`config.mk`:
```
export PLATFORM = asap7
export DESIGN_NAME = servo_pwm_bank
export DESIGN_NICKNAME = d
export VERILOG_FILES = /design/src/rtl/servo_pwm_bank.sv
export SDC_FILE = /design/constraint.sdc
export NUM_CORES = 1
export LEC_CHECK = 0
export BUFFER_PORTS_ARGS = -buffer_cell BUFx2_ASAP7_75t_R
export CAP_MARGIN = 10
export CORE_MARGIN = 1.2
export CORE_UTILIZATION = 30
export CORNER = BC
export CTS_CLUSTER_SIZE = 16
export DETAILED_ROUTE_END_ITERATION = 12
export HOLD_SLACK_MARGIN = 3.0
export PLACE_DENSITY = 0.5
export RECOVER_POWER = 50
export SETUP_SLACK_MARGIN = 5.0
export SYNTH_ARGS = -nofsm -noshare
export SYNTH_HDL_FRONTEND = slang
export SYNTH_SLANG_ARGS = --single-unit
```
`constraint.sdc`:
```
# times in ps, capacitances in fF
create_clock -name clk_12MHz -period 416 [get_ports clk_12MHz]
set_input_delay 20.8 -clock clk_12MHz [delete_from_list [all_inputs] [get_ports clk_12MHz]]
set_output_delay 20.8 -clock clk_12MHz [all_outputs]
set_load 0.5 [all_outputs]
```
`src/rtl/servo_pwm_bank.sv`:
```
// Multi-channel servo/ESC pulse generator: tick prescaler, shared period counter, shadow/active widths
// committed at the period boundary with optional slew limit, and a write-watchdog forcing a safe width.
module servo_pwm_bank #(
  parameter int CHANNELS        = 4,
  parameter int WIDTH           = 8,
  parameter int CLK_DIV         = 47,
  parameter int MIN_TICKS       = 255,
  parameter int PERIOD_TICKS    = 5100,
  parameter int DEFAULT_WIDTH   = 127,
  parameter int SLEW_STEP       = 0,
  parameter int TIMEOUT_PERIODS = 50,
  localparam int CHW = (CHANNELS > 1) ? $clog2(CHANNELS) : 1
) (
  input  logic                clk_12MHz,
  input  logic                reset,
  input  logic                wr_en,
  input  logic [CHW-1:0]      wr_chan,
  input  logic [WIDTH-1:0]    wr_data,
  input  logic [CHANNELS-1:0] enable,
  output logic [CHANNELS-1:0] pwm,
  output logic                period_start,
  output logic                failsafe
);

  localparam int PW  = (CLK_DIV > 1) ? $clog2(CLK_DIV) : 1;
  localparam int CW  = $clog2(PERIOD_TICKS) + 1;
  localparam int WDW = (TIMEOUT_PERIODS > 0) ? $clog2(TIMEOUT_PERIODS + 1) : 1;

  localparam logic [PW-1:0]    PRESC_LAST = PW'(CLK_DIV - 1);
  localparam logic [CW-1:0]    COUNT_LAST = CW'(PERIOD_TICKS - 1);
  localparam logic [CW-1:0]    MIN_T      = CW'(MIN_TICKS);
  localparam logic [WIDTH-1:0] DEF_W      = WIDTH'(DEFAULT_WIDTH);
  localparam logic [WIDTH:0]   STEP_W     = (SLEW_STEP >= 2**WIDTH) ? (WIDTH+1)'(2**WIDTH)
                                                                    : (WIDTH+1)'(SLEW_STEP);
  localparam logic [WDW-1:0]   WD_MAX     = WDW'(TIMEOUT_PERIODS);
  localparam logic [WDW-1:0]   WD_LAST    = WDW'((TIMEOUT_PERIODS > 0) ? TIMEOUT_PERIODS - 1 : 0);

  logic [PW-1:0]    presc;
  logic [CW-1:0]    count;
  logic [WDW-1:0]   wd_cnt;
  logic [CHANNELS-1:0] en_lat;
  logic [WIDTH-1:0] target [CHANNELS];
  logic [WIDTH-1:0] active [CHANNELS];

  logic tick;
  logic boundary;
  logic fs_next;

  // One step of the active code toward the target; one extra bit keeps the difference from wrapping.
  function automatic logic [WIDTH-1:0] slew_step(input logic [WIDTH-1:0] cur,
                                                 input logic [WIDTH-1:0] tgt);
    logic [WIDTH:0]   c;
    logic [WIDTH:0]   t;
    logic [WIDTH-1:0] res;
    c   = {1'b0, cur};
    t   = {1'b0, tgt};
    res = tgt;
    if (STEP_W != '0) begin
      if (t > c) begin
        if ((t - c) > STEP_W) res = WIDTH'(c + STEP_W);
      end else begin
        if ((c - t) > STEP_W) res = WIDTH'(c - STEP_W);
      end
    end
    return res;
  endfunction

  always_comb begin
    tick     = (presc == PRESC_LAST);
    boundary = tick && (count == COUNT_LAST);
    fs_next  = failsafe;
    if (wr_en)
      fs_next = 1'b0;
    else if ((TIMEOUT_PERIODS > 0) && boundary && (wd_cnt == WD_LAST))
      fs_next = 1'b1;
  end

  always_ff @(posedge clk_12MHz) begin
    if (reset) begin
      presc        <= '0;
      count        <= '0;
      wd_cnt       <= '0;
      failsafe     <= 1'b0;
      period_start <= 1'b0;
      pwm          <= '0;
      en_lat       <= '0;
      for (int i = 0; i < CHANNELS; i++) begin
        target[i] <= DEF_W;
        active[i] <= DEF_W;
      end
      assert (PERIOD_TICKS > MIN_TICKS + 2**WIDTH - 1)
        else $error("servo_pwm_bank: PERIOD_TICKS too small for MIN_TICKS and WIDTH");
    end else begin
      presc <= tick ? '0 : presc + 1'b1;
      if (tick)
        count <= (count == COUNT_LAST) ? '0 : count + 1'b1;
      period_start <= boundary;
      failsafe     <= fs_next;

      // A write in the expiry cycle wins: the count restarts and failsafe stays low.
      if (wr_en)
        wd_cnt <= '0;
      else if ((TIMEOUT_PERIODS > 0) && boundary && (wd_cnt != WD_MAX))
        wd_cnt <= wd_cnt + 1'b1;

      if (boundary)
        en_lat <= enable;

      for (int i = 0; i < CHANNELS; i++) begin
        if (wr_en && (wr_chan == CHW'(i)))
          target[i] <= wr_data;
        if (boundary)
          active[i] <= fs_next ? DEF_W : slew_step(active[i], target[i]);
        pwm[i] <= en_lat[i] && (count < (MIN_T + CW'(active[i])));
      end
    end
  end

endmodule

```
==> impl_metrics.csv, run 1 <==
group,metric,value,unit
outcome,status,"complete, no violations",
grt,pin_count_of_the_biggest_net_entering_global_routing,35,
setup_path,timing.critical_path.mode_cell,"OR5x1",
setup_path,r2r.worst_path.cells,6,
final_layout,mostFrequentLayoutCell,"DFFHQNx1",
timing,setup-tns-final,0,ps
floorplan,num_rows,58,
clock_tree,htree_levels,3,
floorplan,die-area,336,sq um
routing,detail_route.vias_per_cell,7.15,
floorplan,floorplan.die.width,18.3,um
final_layout,layout-drive-gt1-share,0.306,
grt,gr-total-overflow,0,
setup_path,timing.critical_path.arrival,346,ps
synthesis,mappedNetlistArea,76.2,sq um
synthesis,synthesis.area_per_instance,0.129,sq um
setup_path,worst_path_dominant_cell_family,"simple AND/OR/NAND/NOR gates",
setup_path,cp_cell_sequence,"OR5x1, OR5x1, OR3x1, AND2x2, BUFx3, AOI22x1",
timing,final_min_period_over_clock_period,0.740,
grt,grt_pass1_vias,4771,
synthesis,yosys_warnings,1,
grt,global_router_s_overall_resource_usage,0.0573,
hold_path,hold_path_end,"target[0][6]$_SDFFCE_PN1P_",
setup_path,cpPeakStageDelay,72,ps
routing,drtPass1Iterations,4,
floorplan,io_pins,23,
setup_path,reg2reg_slack,108,ps
synthesis,yosys.cell_types.count,38,
final_layout,area_growth,9.39,%
final_layout,antenna_cells,0,
timing,timing_hold_violations_final,0,
synthesis,postSynthNetCount,606,
clock_tree,clk_root_buffer_cell,"BUFx4",
routing,drt_first_iter_violations,187,
timing,final.min_clock_period,308,ps
clock_tree,cts-root-to-sink-buffers,2,
timing,rsz0062_at_grt,"false",
synthesis,synth_async_sr_flop_share,0,
clock_tree,clkSlewWorstSetupHoldPaths,30,ps
routing,final_antenna_net_count,0,
floorplan,area_of_the_placeable_core,249,sq um
clock_tree,number_of_gates_given_a_new_drive_strength_after_cts,0,
hold_path,timing.hold.worst_path_depth,4,
clock_tree,clkSinkCount,100,
timing,max_slew_margin,0.662,
clock_tree,cts.repair_timing.setup_buffer_count,0,
placement,portBuffers,22,
timing,fin_skew,5.21,ps
synthesis,synth_comb_area_leader,"compound AO/OA/AOI/OAI gates",
final_layout,layout.cells.most_common_list,"100 x DFFHQNx1, 81 x INVx1, 62 x OR3x1, 51 x BUFx2, 47 x OA21x2",
pwr,max-vdd-ir-drop,0.00274,V
timing,finalMaxSlewViolations,0,
pwr,power.density,7750,mW/mm^2
setup_path,critical_path_buf_inv_count,1,
job,cap_viol_max_count,0,
timing,worst-slew-pin-transition,108,ps
placement,final_replace_weighted_congestion,0.531,
clock_tree,tritoncts,"done",
setup_path,path_class,"register to register",
clock_tree,cts.hold.buffers_added,29,
timing,fmaxAchievable,3250,MHz
hold_path,hp-class,"input pin to register",
setup_path,path_max_fanout,18,
routing,drc,0,
synthesis,yosysSeqAreaShare,0.382,
routing,wirelength,1630,um
synthesis,synth-compound-area-share,0.253,
synthesis,simple_gate_share_of_the_synthesized_area,0.230,
placement,dp_hpwl,1200,um
grt,grt_first_pass_wirelength,2490,um
routing,routed-via-count,5300,
hold_path,hp-start,"wr_data[6]",
final_layout,num-fill-cells,1180,
pwr,leakage_power,53.4,nW
final_layout,postLayoutCoreUtil,0.335,
synthesis,post_synthesis_register_bit_count,100,
setup_path,critPathRequiredTime,454,ps
setup_path,r2r-end,"active[1][2]$_SDFFCE_PP1P_",
synthesis,post_synth_xor_area_fraction,0.0465,
setup_path,cp_slowest_cell,"DFFHQNx1",
pwr,design_power_total,0.646,mW
clock_tree,clk_latency,53,ps
synthesis,share_of_synthesized_cell_area_in_full_adder_half_adder_and_majority_cells,0.00344,
setup_path,endpoint_kind,"register",
synthesis,synthFlopType,"DFFHQNx1",
setup_path,setup.worst_path.start_class,"register",
clock_tree,cts-buffers-inserted,9,
routing,routed_wl_per_cell,2.19,um
final_layout,layout.nets,637,
floorplan,initial_utilization,0.307,
setup_path,worstReg2RegStart,"count[7]$_SDFFE_PP0P_",
timing,setup_viol,0,
synthesis,netlist_instances,589,
floorplan,die_span_in_y,18.3,um
-- how the worst max path moves through the flow --
stage                                     start                          to  slack (ps)  depth (start not counted)
after floorplan           count[1]$_SDFFE_PP0P_      wd_cnt[5]$_SDFFE_PP0P_         157                          8
after global placement    count[7]$_SDFFE_PP0P_  active[3][3]$_SDFFCE_PP1P_         122                          6
after detailed placement  count[7]$_SDFFE_PP0P_  active[3][0]$_SDFFCE_PP1P_         119                          6
after CTS                 count[7]$_SDFFE_PP0P_  active[3][0]$_SDFFCE_PP1P_         112                          6
after global routing      count[7]$_SDFFE_PP0P_  active[1][2]$_SDFFCE_PP1P_         101                          6
final                     count[7]$_SDFFE_PP0P_  active[1][2]$_SDFFCE_PP1P_         108                          6
-- state kept, by name (all words and copies together) (netlist names) --
| name | flops |
|---|---|
| count | 14 |
| pwm | 4 |
| period_start | 1 |
| active | 32 |
| target | 32 |
| failsafe | 1 |
| en_lat | 4 |
| wd_cnt | 6 |
| presc | 6 |
-- Yosys cell counts (2+ instances only) --
master | instances | area [sq um]
DFFHQNx1 | 100 | 29.2
INVx1 | 80 | 3.50
OR3x1 | 62 | 5.42
OA21x2 | 47 | 4.80
AND3x1 | 37 | 3.24
AOI22x1 | 30 | 4.37
BUFx2 | 28 | 2.04
OA211x2 | 19 | 2.22
AO21x1 | 17 | 1.49
AND2x2 | 16 | 1.40
AND4x1 | 16 | 1.63
OAI21x1 | 15 | 1.75
XNOR2x2 | 15 | 2.41
NAND2x1 | 14 | 1.22
NOR2x1 | 12 | 1.05
OR2x2 | 9 | 0.787
OR5x1 | 8 | 0.933
AO22x1 | 7 | 0.919
XOR2x2 | 6 | 0.962
AND5x1 | 5 | 0.583
AO32x1 | 5 | 0.583
AOI211x1 | 5 | 0.875
AOI21x1 | 5 | 0.583
OR4x1 | 5 | 0.510
BUFx6f | 4 | 0.583
AOI221x1 | 3 | 0.612
BUFx3 | 3 | 0.262
OA22x2 | 3 | 0.437
AO221x1 | 2 | 0.292
MAJx2 | 2 | 0.262
NAND3x1 | 2 | 0.321
-- worst reg2reg max path, stage by stage (launching register included) --
cell	delay, ps
DFFHQNx1	72
OR5x1	43
OR5x1	40
OR3x1	40
AND2x2	43
BUFx3	39
AOI22x1	18
-- power breakdown --
group          total [mW]  switching (mW)  internal (mW)
registers           0.371         0.00473          0.367
clock network       0.237           0.162         0.0752
logic              0.0374          0.0200         0.0174
total               0.646           0.187          0.459
-- per-layer routing --
metal  routed length (um)  share of wire  global-route usage
M7                      0              0                   0
M6                      0              0                   0
M5                     21          0.013              0.0114
M4                     79          0.049              0.0134
M3                    764           0.47               0.111
M2                    759           0.47               0.143
-- stage by stage --
stage | setup WS, ps | hold WS [ps] | area [sq um] | std cells
final | 108 | 7.33 | 83.4 | 741
after global routing | 101 | 4.86 | 83.4 | 741
after CTS | 112 | 6.39 | 83.5 | 741
after detailed placement | 119 | 35.5 | 78.7 | 696
after global placement | 122 | 35.2 | 78.7 | 696
after floorplan | 157 | 23.4 | 76.2 | 589
-- final cells by class --
class,instances,area (sq um),share of cell area
multi-input combinational,373,40.6,0.486
timing repair buffer,55,4.13,0.0495
clock buffer,9,0.919,0.0110
clock inverter,7,1.71,0.0205
sequential,100,29.2,0.350
inverter,81,3.54,0.0425
tap,116,3.38,0.0406
-- kinds of logic (layout without fill, tap and decap cells) --
logic type                 Yosys count  in the layout
AOI/OAI and AO/OA                  160            160
xor gates and xnor gates            22             22
adders and majority gates            2              2
buffers and inverters              116            152
DFF                                100            100
and+or+nand+nor                    189            189
Note: power is estimated with default switching activity, not from simulation.
==> run 2, diff against run 1 <==
--- a/config.mk
+++ b/config.mk
@@ -13,7 +13,7 @@
 export CTS_CLUSTER_SIZE = 16
 export DETAILED_ROUTE_END_ITERATION = 12
 export HOLD_SLACK_MARGIN = 3.0
-export PLACE_DENSITY = 0.5
+export PLACE_DENSITY = 0.51
 export RECOVER_POWER = 50
 export SETUP_SLACK_MARGIN = 5.0
 export SYNTH_ARGS = -nofsm -noshare
==> constraint.sdc (replaced) <==
# times in ps, capacitances in fF
create_clock -name clk_12MHz -period 258 [get_ports clk_12MHz]
set_input_delay 12.9 -clock clk_12MHz [delete_from_list [all_inputs] [get_ports clk_12MHz]]
set_output_delay 12.9 -clock clk_12MHz [all_outputs]
set_load 0.5 [all_outputs]
==> impl_metrics.csv, run 2 (synthesis results as in run 1) <==
group,metric,value,unit
timing,fmaxAchievable,4130,MHz
final_layout,layout.cells.most_common_list,"98 x DFFHQNx1, 81 x INVx1, 66 x BUFx2, 62 x OR3x1, 47 x OA21x2",
timing,final_min_period_over_clock_period,0.938,
setup_path,worstReg2RegStart,"presc[3]$_SDFF_PP0_",
grt,gr-total-overflow,0,
pwr,max-vdd-ir-drop,0.00361,V
clock_tree,clk_root_buffer_cell,"BUFx4",
setup_path,timing.critical_path.arrival,280,ps
job,cap_viol_max_count,0,
timing,setup-tns-final,0,ps
timing,max_slew_margin,0.694,
final_layout,antenna_cells,0,
grt,grt_pass1_vias,5194,
outcome,status,"complete, no violations",
placement,dp_hpwl,1220,um
setup_path,r2r-end,"active[0][5]$_SDFFCE_PP1P_",
hold_path,hp-class,"input pin to register",
routing,drtPass1Iterations,4,
setup_path,critPathRequiredTime,296,ps
routing,m3WireLength,779,um
setup_path,worst_setup_path_endpoint,"active[0][5]$_SDFFCE_PP1P_",
setup_path,setup.worst_path.start_class,"register",
pwr,power.internal,0.785,mW
routing,detail_route.vias_per_cell,6.91,
timing,finalMaxSlewViolations,0,
timing,worst-slew-pin-transition,97.8,ps
routing,wirelength,1600,um
setup_path,path_class,"register to register",
setup_path,path_max_fanout,14,
floorplan,area_of_the_placeable_core,249,sq um
pwr,power.density,12100,mW/mm^2
final_layout,biggestRegsByFlops,"active (32), target (32), count (14)",
clock_tree,clkSinkCount,100,
hold_path,timing.hold.worst_path_depth,4,
placement,post_dp_cell_area,81.5,sq um
grt,pin_count_of_the_biggest_net_entering_global_routing,34,
floorplan,floorplan.die.width,18.3,um
pwr,clock_power_share,0.363,
pwr,power_switching,0.261,mW
grt,global_router_s_overall_resource_usage,0.0578,
final_layout,layout-drive-gt1-share,0.353,
setup_path,r2r.worst_path.cells,6,
placement,portBuffers,22,
pwr,power_frac_seq,0.571,
final_layout,area_growth,13.6,%
routing,drc,0,
final_layout,num-fill-cells,1172,
final_layout,mostFrequentLayoutCell,"DFFHQNx1",
setup_path,reg2reg_slack,16,ps
timing,rsz0062_at_grt,"false",
clock_tree,clk_latency,50,ps
clock_tree,htree_levels,3,
floorplan,num_rows,58,
routing,drt_first_iter_violations,165,
routing,detail_route.wirelength.m2,727,um
timing,final.min_clock_period,242,ps
floorplan,initial_utilization,0.307,
placement,final_replace_weighted_congestion,0.543,
final_layout,final_area,86.6,sq um
setup_path,endpoint_kind,"register",
timing,setup_viol,0,
timing,hold_slack,4.85,ps
setup_path,crit_start,"presc[3]$_SDFF_PP0_",
routing,m4_length,72,um
routing,routed-via-count,5407,
pwr,leakage_power,58.2,nW
clock_tree,cts.repair_timing.setup_buffer_count,0,
grt,grt_first_pass_wirelength,2550,um
pwr,switching_share,0.250,
floorplan,die-area,336,sq um
clock_tree,tritoncts,"done",
final_layout,layout.nets,678,
pwr,share_comb_of_total_power,0.067,
routing,routed_wl_per_cell,2.05,um
clock_tree,clkSlewWorstSetupHoldPaths,23,ps
floorplan,die_span_in_y,18.3,um
clock_tree,cts-buffers-inserted,9,
timing,fin_skew,3.20,ps
floorplan,io_pins,23,
timing,timing_hold_violations_final,0,
routing,final_antenna_net_count,0,
clock_tree,cts-root-to-sink-buffers,2,
## run 2: cell count changes in the layout (fill, tap and decap cells not counted), sizes merged
| cell | delta |
|---|---|
| BUF | +43 |
| CKINVDC | -3 |
| INV | +1 |
## run 2: worst min path at each step
stage                     from                          to  slack, ps
floorplan            enable[0]      en_lat[0]$_SDFFE_PP0P_         16
global placement     enable[2]      en_lat[2]$_SDFFE_PP0P_         28
detailed placement   enable[2]      en_lat[2]$_SDFFE_PP0P_         28
CTS                 wr_data[4]  target[3][4]$_SDFFCE_PN1P_          3
global route        wr_data[2]  target[1][2]$_SDFFCE_PN1P_          3
finish              wr_data[2]  target[1][2]$_SDFFCE_PN1P_          5
## run 2: layout make-up
class                           instances  area, sq um  area share
Inverter                               81         3.54      0.0409
Multi-Input combinational cell        373         40.6       0.469
Timing Repair Buffer                   96         7.73      0.0892
Sequential cell                       100         29.2       0.337
Tap cell                              116         3.38      0.0390
Clock inverter                          5        0.685     0.00791
Clock buffer                           11         1.47      0.0170
## run 2: power groups by stage
stage               clock network (mW)  registers, mW  logic (mW)
finish                           0.379          0.597      0.0698
global route                     0.402          0.598      0.0736
CTS                              0.384          0.597      0.0704
detailed placement                   0          0.622      0.0570
global placement                     0          0.622      0.0566
floorplan                            0          0.622      0.0391
## run 2: per-stage QoR
stage / instances / util / worst slack [ps] / power [mW]
2_1_floorplan: 589 / - / 6.27 / 0.661
3_3_place_gp: 724 / 0.328 / 12.4 / 0.678
3_5_place_dp: 724 / 0.328 / 9.96 / 0.679
4_1_cts: 781 / 0.348 / 12.3 / 1.05
5_1_grt: 782 / 0.348 / 8.21 / 1.07
6_report: 782 / 0.348 / 15.9 / 1.05
## run 2: repair_timing
action / in CTS / in global routing
gates resized for setup: 0 / 1
setup endpoints to repair: 0 / 2
hold buffers: 41 / 1
endpoints found under the hold margin: 52 / 2
## run 2: worst max-delay path, cell delays in order (launching register included)
cell	delay, ps
DFFHQNx1	41
OR3x1	28
OR5x2	51
OR3x1	36
AND2x2	29
BUFx6f	24
AOI22x1	13
## run 2: per-layer routing
layer  track usage  part of all wire
M5          0.0136             0.015
M4          0.0104             0.045
M2           0.138              0.45
M7               0                 0
M6               0                 0
M3           0.118              0.49
